--- src/rtl/cpu_pkg.sv ---
// Shared types and sizes for the core's run-phase sequencing and DMem sharing.
package cpu_pkg;

    // Run phases, encoded as they appear on the Phase output
    typedef enum logic [1:0] {
        IDLE = 2'd0,
        HOLD = 2'd1,
        RUN  = 2'd2,
        FIN  = 2'd3
    } phase_e;

    localparam int DMEM_AW = 8;
    localparam int DMEM_DW = 8;
    localparam int CYC_W   = 16;

    // Phases in which the host, not the core, owns the DMem port
    function automatic logic host_owns(input phase_e p);
        return (p == HOLD) || (p == FIN);
    endfunction

endpackage

--- src/rtl/run_wdog.sv ---
// Watchdog cycle counter: clearable, enabled, saturating, with a compare against TIMEOUT.
module run_wdog
    import cpu_pkg::*;
#(
    parameter int TIMEOUT = 1023
) (
    input  logic             Clk,
    input  logic             Reset,
    input  logic             clr,
    input  logic             en,
    output logic [CYC_W-1:0] cnt,
    output logic             hit
);

    localparam logic [CYC_W-1:0] CNT_MAX = {CYC_W{1'b1}};
    localparam logic [CYC_W-1:0] CMP_VAL = CYC_W'(TIMEOUT);

    // Count enabled cycles; clear wins over enable, saturate at all-ones
    always_ff @(posedge Clk) begin
        if (Reset || clr)
            cnt <= '0;
        else if (en && cnt != CNT_MAX)
            cnt <= cnt + 1'b1;
    end

    assign hit = (cnt == CMP_VAL);

endmodule

--- src/rtl/dmem_run_arbiter.sv ---
// Run-phase sequencer and DMem arbiter: gates the core around the Start/Done
// protocol, runs a watchdog, and shares the single DMem port with a host.
module dmem_run_arbiter
    import cpu_pkg::*;
#(
    parameter int AW      = DMEM_AW,
    parameter int DW      = DMEM_DW,
    parameter int TIMEOUT = 1023
) (
    input  logic             Clk,
    input  logic             Reset,
    input  logic             Start,
    input  logic             CoreDone,
    output logic             CoreEn,
    output logic             Done,
    output logic             Timeout,
    output logic [1:0]       Phase,
    output logic [CYC_W-1:0] CycleCnt,
    input  logic             CoreWen,
    input  logic [AW-1:0]    CoreAddr,
    input  logic [DW-1:0]    CoreWDat,
    output logic [DW-1:0]    CoreRdat,
    input  logic             HostReq,
    input  logic             HostWen,
    input  logic [AW-1:0]    HostAddr,
    input  logic [DW-1:0]    HostWDat,
    output logic             HostAck,
    output logic [DW-1:0]    HostRdat,
    output logic             MemWen,
    output logic [AW-1:0]    MemAddr,
    output logic [DW-1:0]    MemWDat,
    input  logic [DW-1:0]    MemRdat
);

    phase_e phase;
    logic   start_q;
    logic   start_fall;
    logic   wd_clr;
    logic   wd_en;
    logic   wd_hit;
    logic   accept;

    assign Phase      = phase;
    assign start_fall = start_q & ~Start;

    // Counter restarts on HOLD->RUN and stops on the cycle the run ends,
    // so the frozen value is the number of RUN cycles before completion.
    assign wd_clr = (phase == HOLD) && start_fall;
    assign wd_en  = (phase == RUN) && !CoreDone && !wd_hit;

    run_wdog #(
        .TIMEOUT(TIMEOUT)
    ) u_wdog (
        .Clk  (Clk),
        .Reset(Reset),
        .clr  (wd_clr),
        .en   (wd_en),
        .cnt  (CycleCnt),
        .hit  (wd_hit)
    );

    // Phase sequencer with registered CoreEn/Done/Timeout
    always_ff @(posedge Clk) begin
        if (Reset) begin
            phase   <= IDLE;
            start_q <= 1'b0;
            CoreEn  <= 1'b0;
            Done    <= 1'b0;
            Timeout <= 1'b0;
        end else begin
            start_q <= Start;
            case (phase)
                IDLE: begin
                    if (Start)
                        phase <= HOLD;
                end
                HOLD: begin
                    if (start_fall) begin
                        phase  <= RUN;
                        CoreEn <= 1'b1;
                    end
                end
                RUN: begin
                    // A core finish in the timeout cycle counts as a normal finish
                    if (CoreDone || wd_hit) begin
                        phase   <= FIN;
                        CoreEn  <= 1'b0;
                        Done    <= 1'b1;
                        Timeout <= !CoreDone;
                    end
                end
                FIN: begin
                    if (Start) begin
                        phase   <= HOLD;
                        Done    <= 1'b0;
                        Timeout <= 1'b0;
                    end
                end
                default: phase <= IDLE;
            endcase
        end
    end

    // Host may start a transfer only in a host-owned phase and never back-to-back
    assign accept = host_owns(phase) && HostReq && !HostAck;

    // DMem port steering: core during RUN, host otherwise
    always_comb begin
        MemAddr = HostAddr;
        MemWDat = HostWDat;
        MemWen  = HostWen & accept;
        if (phase == RUN) begin
            MemAddr = CoreAddr;
            MemWDat = CoreWDat;
            MemWen  = CoreWen;
        end
    end

    assign CoreRdat = MemRdat;

    // Host completion pulse and read-data capture in the accept cycle
    always_ff @(posedge Clk) begin
        if (Reset) begin
            HostAck  <= 1'b0;
            HostRdat <= '0;
        end else begin
            HostAck <= accept;
            if (accept && !HostWen)
                HostRdat <= MemRdat;
        end
    end

endmodule
--- config.mk ---
export PLATFORM = asap7
export DESIGN_NAME = dmem_run_arbiter
export DESIGN_NICKNAME = d
export VERILOG_FILES = /design/src/rtl/cpu_pkg.sv /design/src/rtl/run_wdog.sv /design/src/rtl/dmem_run_arbiter.sv
export SDC_FILE = /design/constraint.sdc
export NUM_CORES = 1
export LEC_CHECK = 0
export BUFFER_PORTS_ARGS = -buffer_cell BUFx2_ASAP7_75t_R
export CAP_MARGIN = 15
export CORE_MARGIN = 1.5
export CORE_UTILIZATION = 40
export CORNER = BC
export CTS_BUF_LIST = BUFx4_ASAP7_75t_R
export CTS_CLUSTER_SIZE = 10
export DETAILED_ROUTE_END_ITERATION = 12
export HOLD_SLACK_MARGIN = 6.0
export PLACE_DENSITY = 0.78
export SYNTH_ARGS = -nofsm -noshare
export SYNTH_HDL_FRONTEND = slang
export SYNTH_HIERARCHICAL = 1
export SYNTH_MINIMUM_KEEP_SIZE = 0
export SYNTH_SLANG_ARGS = --single-unit
--- constraint.sdc ---
# times in ps, capacitances in fF
create_clock -name Clk -period 500 [get_ports Clk]
set_input_delay 50 -clock Clk [delete_from_list [all_inputs] [get_ports Clk]]
set_output_delay 50 -clock Clk [all_outputs]
set_load 1 [all_outputs]
; ---- Yosys cells after proc, flatten, opt, wreduce, memory -nomap -nowiden
; Cells that the tools add are included.
[op_classes]
n_addsub = 1
n_reduce_logical = 21
mux = 15
n_eq_ne = 9
bitwise_logic = 3
[ops]
columns = operator, n
row1 = adder 16 x 1 -> 16 bit (second input constant), 1
row2 = == test 16 x 10 -> 1 bit (second input constant), 1
row3 = two-way mux 8 bit, 2
row4 = inequality test 16 bit (second input constant), 1
row5 = AND reduction 3 bit, 3
row6 = logical AND 1 bit, 7
row7 = two-way mux 1 bit, 6
row8 = two-way mux 2 bit, 3
row9 = inequality test 2 bit (second input constant), 3
row10 = case mux 1 bit (2 select lines), 3
row11 = case mux 2 bit (3 select lines), 1
row12 = == test 2 bit (second input constant), 2
row13 = zero test 1 bit, 4
row14 = nonzero test 2 bit, 2
row15 = logical OR 1 bit, 3
row16 = bitwise AND 1 bit, 2
row17 = == test 2 x 1 -> 1 bit (second input constant), 1
row18 = zero test 2 bit, 1
row19 = inequality test 2 x 1 -> 1 bit (second input constant), 1
row20 = OR reduction 2 bit, 1
row21 = NOT 1 bit, 1
[totals]
reg_bits = 31
out_inout_bits = 55
word_cells = 57

; ---- Logic depth before layout (Yosys ltp)
; Gate-level depths: netlist (run 1).
[logic_depth]
depth_word = 6
mapped_depth = 11

; ---- Modules after synthesis
; Netlist (run 1), hierarchy kept.
[modules_own_cells]
columns = mod, cells_per_inst, area_per_inst_um2, seq_area_each_um2, n_inst
row1 = dmem_run_arbiter, 126, 14.303, 4.374, 1
row2 = run_wdog, 96, 11.883, 4.666, 1

; ---- Worst setup path after synthesis (run 1)
; No wires, ideal clock.
[synth_timing]
path_kind = register -> register
startpoint = register u_wdog.cnt[3]
endpoint = register u_wdog.cnt[6]
period_less_slack_ps = 271.0
t_arrival_ps = 255.7
n_path_buf = 0
setup_slack_ps = 229.0
stages_incl_launch_ff = 11
cell_sequence = DFFHQNx1 > OR5x1 > NOR2x1 > AND5x1 > NOR2x1 > AND3x1 > INVx1 > OR5x1 > AO21x1 > OR3x1 > AND3x1
[synth_between]
elab_chain_cells = 4
word_cells_on_any_way = 6
classes_between = add/sub: 1 / eq/ne: 2 / reduce/logical: 3
[synth_lines]
columns = item, line_no
row1 = "start, declared", run_wdog.sv:11  ; output logic [CYC_W-1:0] cnt,
row2 = "start signal, assigned", run_wdog.sv:23  ; cnt <= cnt + 1'b1;
row3 = == test 16 x 10 -> 1 bit, run_wdog.sv:26  ; assign hit = (cnt == CMP_VAL);
row4 = net wd_hit, dmem_run_arbiter.sv:40  ; logic wd_hit;
row5 = zero test 1 bit, dmem_run_arbiter.sv:49  ; assign wd_en = (phase == RUN) && !CoreDone && !wd_hit;
row6 = logical AND 1 bit, dmem_run_arbiter.sv:49
row7 = net wd_en, dmem_run_arbiter.sv:39  ; logic wd_en;
row8 = logical AND 1 bit, run_wdog.sv:22  ; else if (en && cnt != CNT_MAX)
; The timed path passes the listed nets, and every way through them passes these cells.
; A chain may end at the register's enable or synchronous reset.

; ---- Worst setup path after layout (run 1)
[layout_timing]
startpoint = register u_wdog.cnt[1]
endpoint = register u_wdog.cnt[6]
; The elaborated chain is that of the path after synthesis.

==> run_results.csv, run 1 <==
group,metric,value,unit
status,outcome,"complete, no violations",
grt,grt_pass1_vias,2175,
floorplan,start_util,41.6,%
timing,hold_viol,0,
logic_synthesis,synth_area_leaders,"DFFHQNx1, AND3x1, AO21x1, INVx1, OA211x2",
flow_run,drv_cap,0,
floorplan,die_area,123,um^2
grt,grt_max_degree,34,
route,vias,2247,
route,drc,0,
floorplan,die_x,11.1,um
final_layout,diodes,0,
route,wl_per_cell,1.75,um
logic_synthesis,synth_fp_nets,269,
route,wl_m3,257,um
final_layout,final_core_util,54.7,%
route,wl_m2,280,um
logic_synthesis,ys_warn_count,33,
power_and_ir_drop,switchingPower,0.0529,mW
route,via_per_inst,6.06,
setup_path,worstSetupStartpointType,"register",
power_and_ir_drop,power_switching_share,27.2,%
timing,grt_setup_unrepaired,"false",
logic_synthesis,yosysTopAreaCellShare,34.5,%
floorplan,row_count,29,
route,final_antenna_net_count,0,
final_layout,areaGrowthSynthToFinish,31.5,%
clocking,insertion_delay,41,ps
route,routed_wl,648,um
setup_path,cp_max_fo,6,
logic_synthesis,ys_seq_area_share,34.5,%
clocking,htreeDepth,2,
power_and_ir_drop,power_frac_comb,19.1,%
final_layout,stdcell_count,371,
clocking,cts_setup_buffers,0,
route,wl_m4,76,um
floorplan,die_h,11.1,um
timing,tightestPinTransition,88.6,ps
timing,skew,2.51,ps
setup_path,endpoint_kind,"register",
setup_path,cp_num_buf_inv,1,
logic_synthesis,synth_area_per_cell,0.118,um^2
power_and_ir_drop,p_int,0.142,mW
grt,gr-usage-all-layers,6.30,%
logic_synthesis,post_synth_fa_ha_maj_area_fraction,0,%
clocking,cts_buffers,5,
clocking,clock_path_buffers,2,
power_and_ir_drop,powerDensity,5650,nW/um^2
min_path,hold_class,"primary input to register",
clocking,cts.clk_slew.worst_paths,15,ps
logic_synthesis,synth_compound_area_share,21.2,%
logic_synthesis,ys_async_sr_fraction,0,%
route,drtIter0Drc,66,
floorplan,core_area,63.0,um^2
final_layout,drive_gt1_share,47.0,%
power_and_ir_drop,p_seq_share,50.0,%
timing,setup_violations,0,
placement,port_buffers,101,
clocking,cts-root-buf,"BUFx4",
setup_path,cp_slowest_cell,"DFFHQNx1",
logic_synthesis,ys_ff_latch,31,
final_layout,final_cell_mix,"BUFx2, INVx1, DFFHQNx1",
logic_synthesis,yosys.area_share.simple,29.7,%
final_layout,fin_nets,359,
timing,finalCriticalPeriod,287,ps
logic_synthesis,synth_cell_type_count,34,
clocking,cts.sinks,31,
logic_synthesis,synthCells,222,
setup_path,crit_family,"simple AND/OR/NAND/NOR gates",
route,first_pass_iters,3,
floorplan,io_pins,102,
timing,max_freq,3480,MHz
placement,placed_area,33.7,um^2
logic_synthesis,synth_area,26.2,um^2
placement,dp_cells,363,
final_layout,stdcell_area,34.4,um^2
timing,slew_violations,0,
logic_synthesis,synth_xor_area_share,1.95,%
setup_path,critPathKind,"register to register",
logic_synthesis,synth_comb_area_leader,"simple AND/OR/NAND/NOR gates",
setup_path,crit_required,532,ps
timing,slew_headroom,72.3,%
setup_path,slowest_delay,49,ps
grt,overflow,0,
clocking,post_cts_resized,0,
placement,place.gp.congestion,0.517,
clocking,cts_hold_buf,0,
final_layout,layout_commonest_cell,"BUFx2",
setup_path,cp_data_arrival_time,319,ps
timing,fin_setup_tns,0,ps
clocking,tritoncts,"built",
placement,dp_hpwl,523,um
logic_synthesis,synth_ff_type,"DFFHQNx1",
logic_synthesis,synth_top_area_cell,"DFFHQNx1",
power_and_ir_drop,ir_drop,0.00146,V
setup_path,path_cells,"OR5x1 -> NOR2x1 -> AND5x1 -> NOR2x1 -> AND3x1 -> INVx1 -> OR5x1 -> AO21x1 -> OR3x1 -> AND3x1",
timing,period_share,57.4,%
power_and_ir_drop,p_leak,21.0,nW
power_and_ir_drop,p_clk_share,30.9,%
grt,grt_pass1_wl,1.02,mm
==> power groups by stage <==
| stage | logic, mW | clock network, mW | registers [mW] |
|---|---|---|---|
| 2_1_floorplan | 0.0224 | 0 | 0.100 |
| 3_3_place_gp | 0.0371 | 0 | 0.100 |
| 3_5_place_dp | 0.0373 | 0 | 0.100 |
| 4_1_cts | 0.0374 | 0.0610 | 0.0972 |
| 5_1_grt | 0.0389 | 0.0640 | 0.0971 |
| 6_report | 0.0372 | 0.0602 | 0.0971 |
==> flip-flops by register name, summed over array words and instances (netlist names) <==
| name | cells |
|---|---|
| u_wdog/cnt | 16 |
| HostRdat | 8 |
| Phase | 2 |
| CoreEn | 1 |
| Done | 1 |
| HostAck | 1 |
| Timeout | 1 |
| start_q | 1 |
==> synthesized netlist by cell type, types with 3 or more instances <==
| cell type | n |
|---|---|
| OR5x1 | 6 |
| INVx1 | 35 |
| OR3x2 | 4 |
| OR3x1 | 7 |
| AOI21x1 | 5 |
| NOR2x1 | 5 |
| AND3x1 | 23 |
| OAI21x1 | 7 |
| AND2x2 | 3 |
| OR4x1 | 9 |
| OR2x2 | 6 |
| NAND2x1 | 8 |
| AO21x1 | 23 |
| OA211x2 | 11 |
| BUFx2 | 13 |
| AOI211x1 | 3 |
| DFFHQNx1 | 31 |
| BUFx3 | 4 |
==> metrics by stage <==
| step | total power, mW | setup WS (ps) | hold slack [ps] |
|---|---|---|---|
| finish | 0.194 | 213 | 26.5 |
| global route | 0.200 | 203 | 26.4 |
| CTS | 0.196 | 215 | 25.9 |
| detailed placement | 0.138 | 213 | 40.6 |
| global placement | 0.137 | 218 | 38.9 |
| floorplan | 0.123 | 229 | 37.6 |
==> cell type report <==
type,instances,area [um^2]
Clock inverter,3,0.190
Clock buffer,5,0.510
Inverter,37,1.71
Timing Repair Buffer,102,7.45
Multi-Input combinational cell,135,13.9
Fill cell,356,28.6
Tap cell,58,1.69
Sequential cell,31,9.04
==> metal layers <==
layer | GRT usage, % | part of all wire, %
M7 | 0 | 0
M5 | 2.60 | 5.1
M2 | 14.9 | 43
M6 | 0 | 0
M4 | 3.04 | 12
M3 | 10.5 | 40
==> cell families after synthesis <==
family | Yosys count
AOI/OAI and AO/OA | 51
xor gates and xnor gates | 3
buffers and inverters | 56
DFF | 31
and+or+nand+nor | 81
==> worst paths after layout <==
path / startpoint / to / slack [ps] / cells past startpoint
worst max-delay path: u_wdog/cnt[1]$_SDFFE_PP0P_ / u_wdog/cnt[6]$_SDFFE_PP0P_ / 213 / 10
worst min register to register: u_wdog/cnt[7]$_SDFFE_PP0P_ / u_wdog/cnt[7]$_SDFFE_PP0P_ / 41 / 1
worst max register to register: u_wdog/cnt[1]$_SDFFE_PP0P_ / u_wdog/cnt[6]$_SDFFE_PP0P_ / 213 / 10
worst min-delay path: Reset / CoreEn$_SDFFE_PP0P_ / 26 / 2
No activity file was read; power rests on OpenSTA's default activity.
==> inputs of run 2 (changes only) <==
clock period = 286 ps   (was 500 ps; I/O delays follow)
==> run_results.csv, run 2 (synthesized netlist as in run 1, its figures left out) <==
group,metric,value,unit
route,vias,2306,
setup_path,crit_required,320,ps
grt,grt_use_m2,15.6,%
grt,grt.m4_usage,3.33,%
timing,slew_violations,0,
flow_run,drv_cap,0,
timing,grt_setup_unrepaired,"false",
route,via_per_inst,6.02,
route,wl_per_cell,1.74,um
placement,placed_area,34.6,um^2
grt,top_usage_layer,"M2",
timing,slew_headroom,78.3,%
clocking,cts.sinks,31,
setup_path,cp_max_fo,5,
grt,m3_usage,10.7,%
placement,port_buffers,101,
status,outcome,"complete, no violations",
placement,dp_hpwl,543,um
final_layout,stdcell_area,35.5,um^2
route,final_antenna_net_count,0,
final_layout,largest_reg_flops,16,
route,first_pass_iters,3,
placement,pre_cts_ws,10.2,ps
setup_path,critPathKind,"register to register",
route,drtIter0Drc,55,
final_layout,diodes,0,
grt,grt_pass1_vias,2101,
floorplan,die_h,11.1,um
floorplan,start_util,41.6,%
power_and_ir_drop,powerDensity,9780,nW/um^2
setup_path,worstReg2RegEnd,"u_wdog/cnt[7]$_SDFFE_PP0P_",
min_path,hold_class,"primary input to register",
final_layout,multiInputGateArea,13.9,um^2
final_layout,max_flop_register,"u_wdog/cnt",
floorplan,die_area,123,um^2
clocking,cts_hold_buf,2,
power_and_ir_drop,p_leak,22.5,nW
route,drc,0,
setup_path,cp_data_arrival_time,309,ps
route,routed_wl,666,um
timing,setup_violations,0,
timing,hold_slack,8.80,ps
setup_path,r2r-start,"u_wdog/cnt[6]$_SDFFE_PP0P_",
min_path,hold_start,"CoreDone",
grt,gr-usage-all-layers,6.44,%
grt,grt_max_degree,33,
timing,tightestPinTransition,69.3,ps
clocking,htreeDepth,2,
final_layout,final_core_util,56.4,%
timing,fin_setup_tns,0,ps
timing,skew,2.50,ps
timing,finalWorstSetupSlack,10.8,ps
clocking,clock_path_buffers,2,
grt,overflow,0,
timing,max_freq,3630,MHz
placement,place.gp.congestion,0.517,
floorplan,io_pins,102,
timing,period_share,96.2,%
clocking,cts.clk_slew.worst_paths,17,ps
timing,hold_viol,0,
final_layout,final_cell_mix,"BUFx2, INVx1, DFFHQNx1",
floorplan,die_x,11.1,um
setup_path,startpoint,"u_wdog/cnt[6]$_SDFFE_PP0P_",
floorplan,row_count,29,
final_layout,drive_gt1_share,48.9,%
timing,finalCriticalPeriod,275,ps
clocking,tritoncts,"built",
grt,grt_pass1_wl,1.04,mm
floorplan,core_area,63.0,um^2
final_layout,nFillCells,356,
clocking,insertion_delay,41,ps
power_and_ir_drop,ir_drop,0.00293,V
clocking,post_cts_resized,0,
setup_path,r2r_cells,10,
setup_path,rrSetupSlack,11,ps
min_path,hold_end,"Timeout$_SDFFE_PP0P_",
clocking,cts-root-buf,"BUFx4",
setup_path,worstSetupStartpointType,"register",
clocking,cts_setup_buffers,0,
final_layout,fin_nets,371,
final_layout,layout_commonest_cell,"BUFx2",
setup_path,endpoint_kind,"register",
clocking,cts_buffers,5,
min_path,worstHoldPathCells,3,
final_layout,areaGrowthSynthToFinish,35.6,%
final_layout,regArea,9.04,um^2
-- run 2: cell count changes in the layout (fill, tap and decap cells not counted) --
| cell | delta |
|---|---|
| BUFx2 | +2 |
| BUFx3 | +10 |
| INVx2 | -1 |
| INVx5 | +1 |
-- run 2: layer usage --
layer  up-vias  wire (um)
M2        1152        287
M7           -          0
M5           0         27
M4          39         85
M6           0          0
M1         957          -
M3         158        267
-- run 2: metrics by stage --
| stage | total power, mW | std cells |
|---|---|---|
| 2_1_floorplan | 0.214 | 222 |
| 3_3_place_gp | 0.241 | 373 |
| 5_1_grt | 0.357 | 383 |
| 6_report | 0.347 | 383 |
| 4_1_cts | 0.349 | 383 |
| 3_5_place_dp | 0.242 | 373 |
-- run 2: worst max-delay path by stage --
stage	endpoint	slack (ps)	cells after the start
global placement	u_wdog/cnt[7]$_SDFFE_PP0P_	16	10
floorplan	u_wdog/cnt[6]$_SDFFE_PP0P_	15	10
detailed placement	u_wdog/cnt[7]$_SDFFE_PP0P_	10	10
CTS	u_wdog/cnt[7]$_SDFFE_PP0P_	13	10
finish	u_wdog/cnt[7]$_SDFFE_PP0P_	11	10
global route	u_wdog/cnt[7]$_SDFFE_PP0P_	2	10
-- run 2: cell type report --
cell class                 count  share of cell area, %
tap                           58                   4.76
clock inverter                 3                  0.657
multi-input combinational    135                   39.0
clock buffer                   5                   1.44
sequential                    31                   25.5
timing repair buffer         114                   23.9
inverter                      37                   4.80
-- run 2: where the power goes --
part           total [mW]  internal, mW  leakage, nW  switching, mW
combinational      0.0665        0.0349         16.9         0.0316
sequential          0.170         0.168         5.09        0.00200
clock               0.111        0.0476        0.544         0.0635
total               0.347         0.250         22.5         0.0971
-- run 2: critical path, stage by stage (launching register included) --
cell	delay [ps]
DFFHQNx1	48
OR3x1	20
NOR2x1	18
AND5x1	24
NOR2x1	10
AND3x1	27
INVx1	16
OR5x1	37
AO21x1	29
OR3x1	28
AOI21x1	10
==> inputs of run 3 (changes only) <==
CELL_PAD_IN_SITES_DETAIL_PLACEMENT = 0   (was default)
CELL_PAD_IN_SITES_GLOBAL_PLACEMENT = 1   (was default)
CORE_UTILIZATION = 35   (was 40)
PLACE_DENSITY = 0.89   (was 0.78)
==> run_results.csv, run 3 (synthesized netlist as in run 1, its figures left out) <==
group,metric,value,unit
timing,skew,2.12,ps
timing,slew_headroom,72.7,%
final_layout,nFillCells,433,
setup_path,r2r-start,"u_wdog/cnt[4]$_SDFFE_PP0P_",
min_path,hold_end,"Timeout$_SDFFE_PP0P_",
floorplan,row_count,31,
route,via_per_inst,6.07,
final_layout,multiInputGateArea,13.9,um^2
floorplan,die_area,136,um^2
timing,slew_violations,0,
clocking,cts-root-buf,"BUFx4",
setup_path,endpoint_kind,"register",
timing,hold_slack,9.01,ps
route,first_pass_iters,3,
timing,max_freq,3580,MHz
setup_path,r2r_cells,10,
setup_path,rrSetupSlack,7,ps
floorplan,start_util,36.4,%
min_path,hold_class,"primary input to register",
placement,pre_cts_ws,7.60,ps
route,wl_per_cell,1.79,um
floorplan,io_pins,102,
final_layout,regArea,9.04,um^2
timing,fin_setup_tns,0,ps
power_and_ir_drop,p_leak,22.3,nW
grt,overflow,0,
power_and_ir_drop,ir_drop,0.00215,V
grt,grt_max_degree,33,
placement,place.gp.congestion,0.514,
floorplan,core_area,71.9,um^2
final_layout,areaGrowthSynthToFinish,35.2,%
clocking,cts.sinks,31,
timing,setup_violations,0,
power_and_ir_drop,powerDensity,9900,nW/um^2
placement,dp_hpwl,559,um
setup_path,worstSetupStartpointType,"register",
route,drc,0,
placement,port_buffers,101,
timing,hold_viol,0,
status,outcome,"complete, no violations",
min_path,worstHoldPathCells,3,
final_layout,diodes,0,
route,wl_m3,281,um
setup_path,startpoint,"u_wdog/cnt[4]$_SDFFE_PP0P_",
timing,period_share,97.7,%
clocking,cts_buffers,5,
route,final_antenna_net_count,0,
grt,gr-usage-all-layers,6.04,%
final_layout,fin_nets,368,
final_layout,largest_reg_flops,16,
final_layout,final_cell_mix,"BUFx2, INVx1, DFFHQNx1",
timing,grt_setup_unrepaired,"false",
clocking,clock_path_buffers,2,
route,drtIter0Drc,27,
min_path,hold_start,"CoreDone",
route,wl_m4,92,um
clocking,htreeDepth,2,
floorplan,die_h,11.6,um
setup_path,cp_data_arrival_time,312,ps
timing,finalWorstSetupSlack,6.66,ps
final_layout,layout_commonest_cell,"BUFx2",
clocking,tritoncts,"built",
grt,grt_pass1_vias,2233,
timing,finalCriticalPeriod,279,ps
final_layout,final_core_util,49.3,%
grt,grt_pass1_wl,1.08,mm
setup_path,critPathKind,"register to register",
final_layout,max_flop_register,"u_wdog/cnt",
setup_path,cp_max_fo,5,
setup_path,worstReg2RegEnd,"u_wdog/cnt[6]$_SDFFE_PP0P_",
clocking,cts.clk_slew.worst_paths,15,ps
setup_path,crit_required,318,ps
clocking,insertion_delay,40,ps
floorplan,die_x,11.6,um
final_layout,drive_gt1_share,48.4,%
timing,tightestPinTransition,87.3,ps
route,vias,2330,
route,routed_wl,688,um
route,wl_m2,282,um
flow_run,drv_cap,0,
==> run 3: layout make-up <==
| cell class | instances | share of cell area (%) |
|---|---|---|
| Inverter | 37 | 4.82 |
| Timing Repair Buffer | 111 | 23.2 |
| Multi-Input combinational cell | 135 | 39.1 |
| Clock inverter | 1 | 0.165 |
| Clock buffer | 7 | 2.02 |
| Sequential cell | 31 | 25.5 |
| Tap cell | 62 | 5.11 |
==> run 3: timing repair <==
| item | 4_1_cts | 5_1_grt |
|---|---|---|
| endpoints found under the hold margin | 1 | 0 |
| resized for setup | 0 | 0 |
| hold buffers | 1 | 0 |
| setup buffers | 0 | 0 |
==> run 3: how the worst max path moves through the flow <==
stage,endpoint,cells past startpoint,slack (ps)
floorplan,u_wdog/cnt[6]$_SDFFE_PP0P_,10,15
global placement,u_wdog/cnt[6]$_SDFFE_PP0P_,10,13
detailed placement,u_wdog/cnt[6]$_SDFFE_PP0P_,10,8
CTS,u_wdog/cnt[6]$_SDFFE_PP0P_,10,11
global route,u_wdog/cnt[6]$_SDFFE_PP0P_,10,0.4
finish,u_wdog/cnt[6]$_SDFFE_PP0P_,10,7
==> run 3: per-layer routing <==
layer  GRT usage (%)  vias up  share of wire [%]
M1                 -      952                  -
M2              13.9     1191                 41
M3              10.5      149                 41
M4              3.20       38                 13
M5              2.09        0                4.7
M6                 0        0                  0
M7                 0        -                  0
==> run 3: worst max-delay path, cell delays in order, from the launching register on <==
cell      delay (ps)
DFFHQNx1          46
OR5x1             36
NOR2x1            17
AND5x1            35
NOR2x1            12
AND3x1            21
INVx1             16
OR5x1             21
AO21x1            24
OR3x1             21
AND3x1            19
==> run 3: per-stage QoR <==
stage,cell area [um^2],power (mW),std cells
global placement,34.6,0.241,375
CTS,35.4,0.353,384
finish,35.4,0.351,384
detailed placement,34.6,0.242,375
global route,35.4,0.360,384
floorplan,26.2,0.214,222
==> run 3: report_power, final <==
| part | leakage, nW | switching [mW] | internal, mW | total, mW |
|---|---|---|---|---|
| registers | 5.09 | 0.00203 | 0.168 | 0.170 |
| logic | 16.6 | 0.0314 | 0.0343 | 0.0657 |
| clock network | 0.565 | 0.0555 | 0.0593 | 0.115 |
| total | 22.3 | 0.0890 | 0.262 | 0.351 |
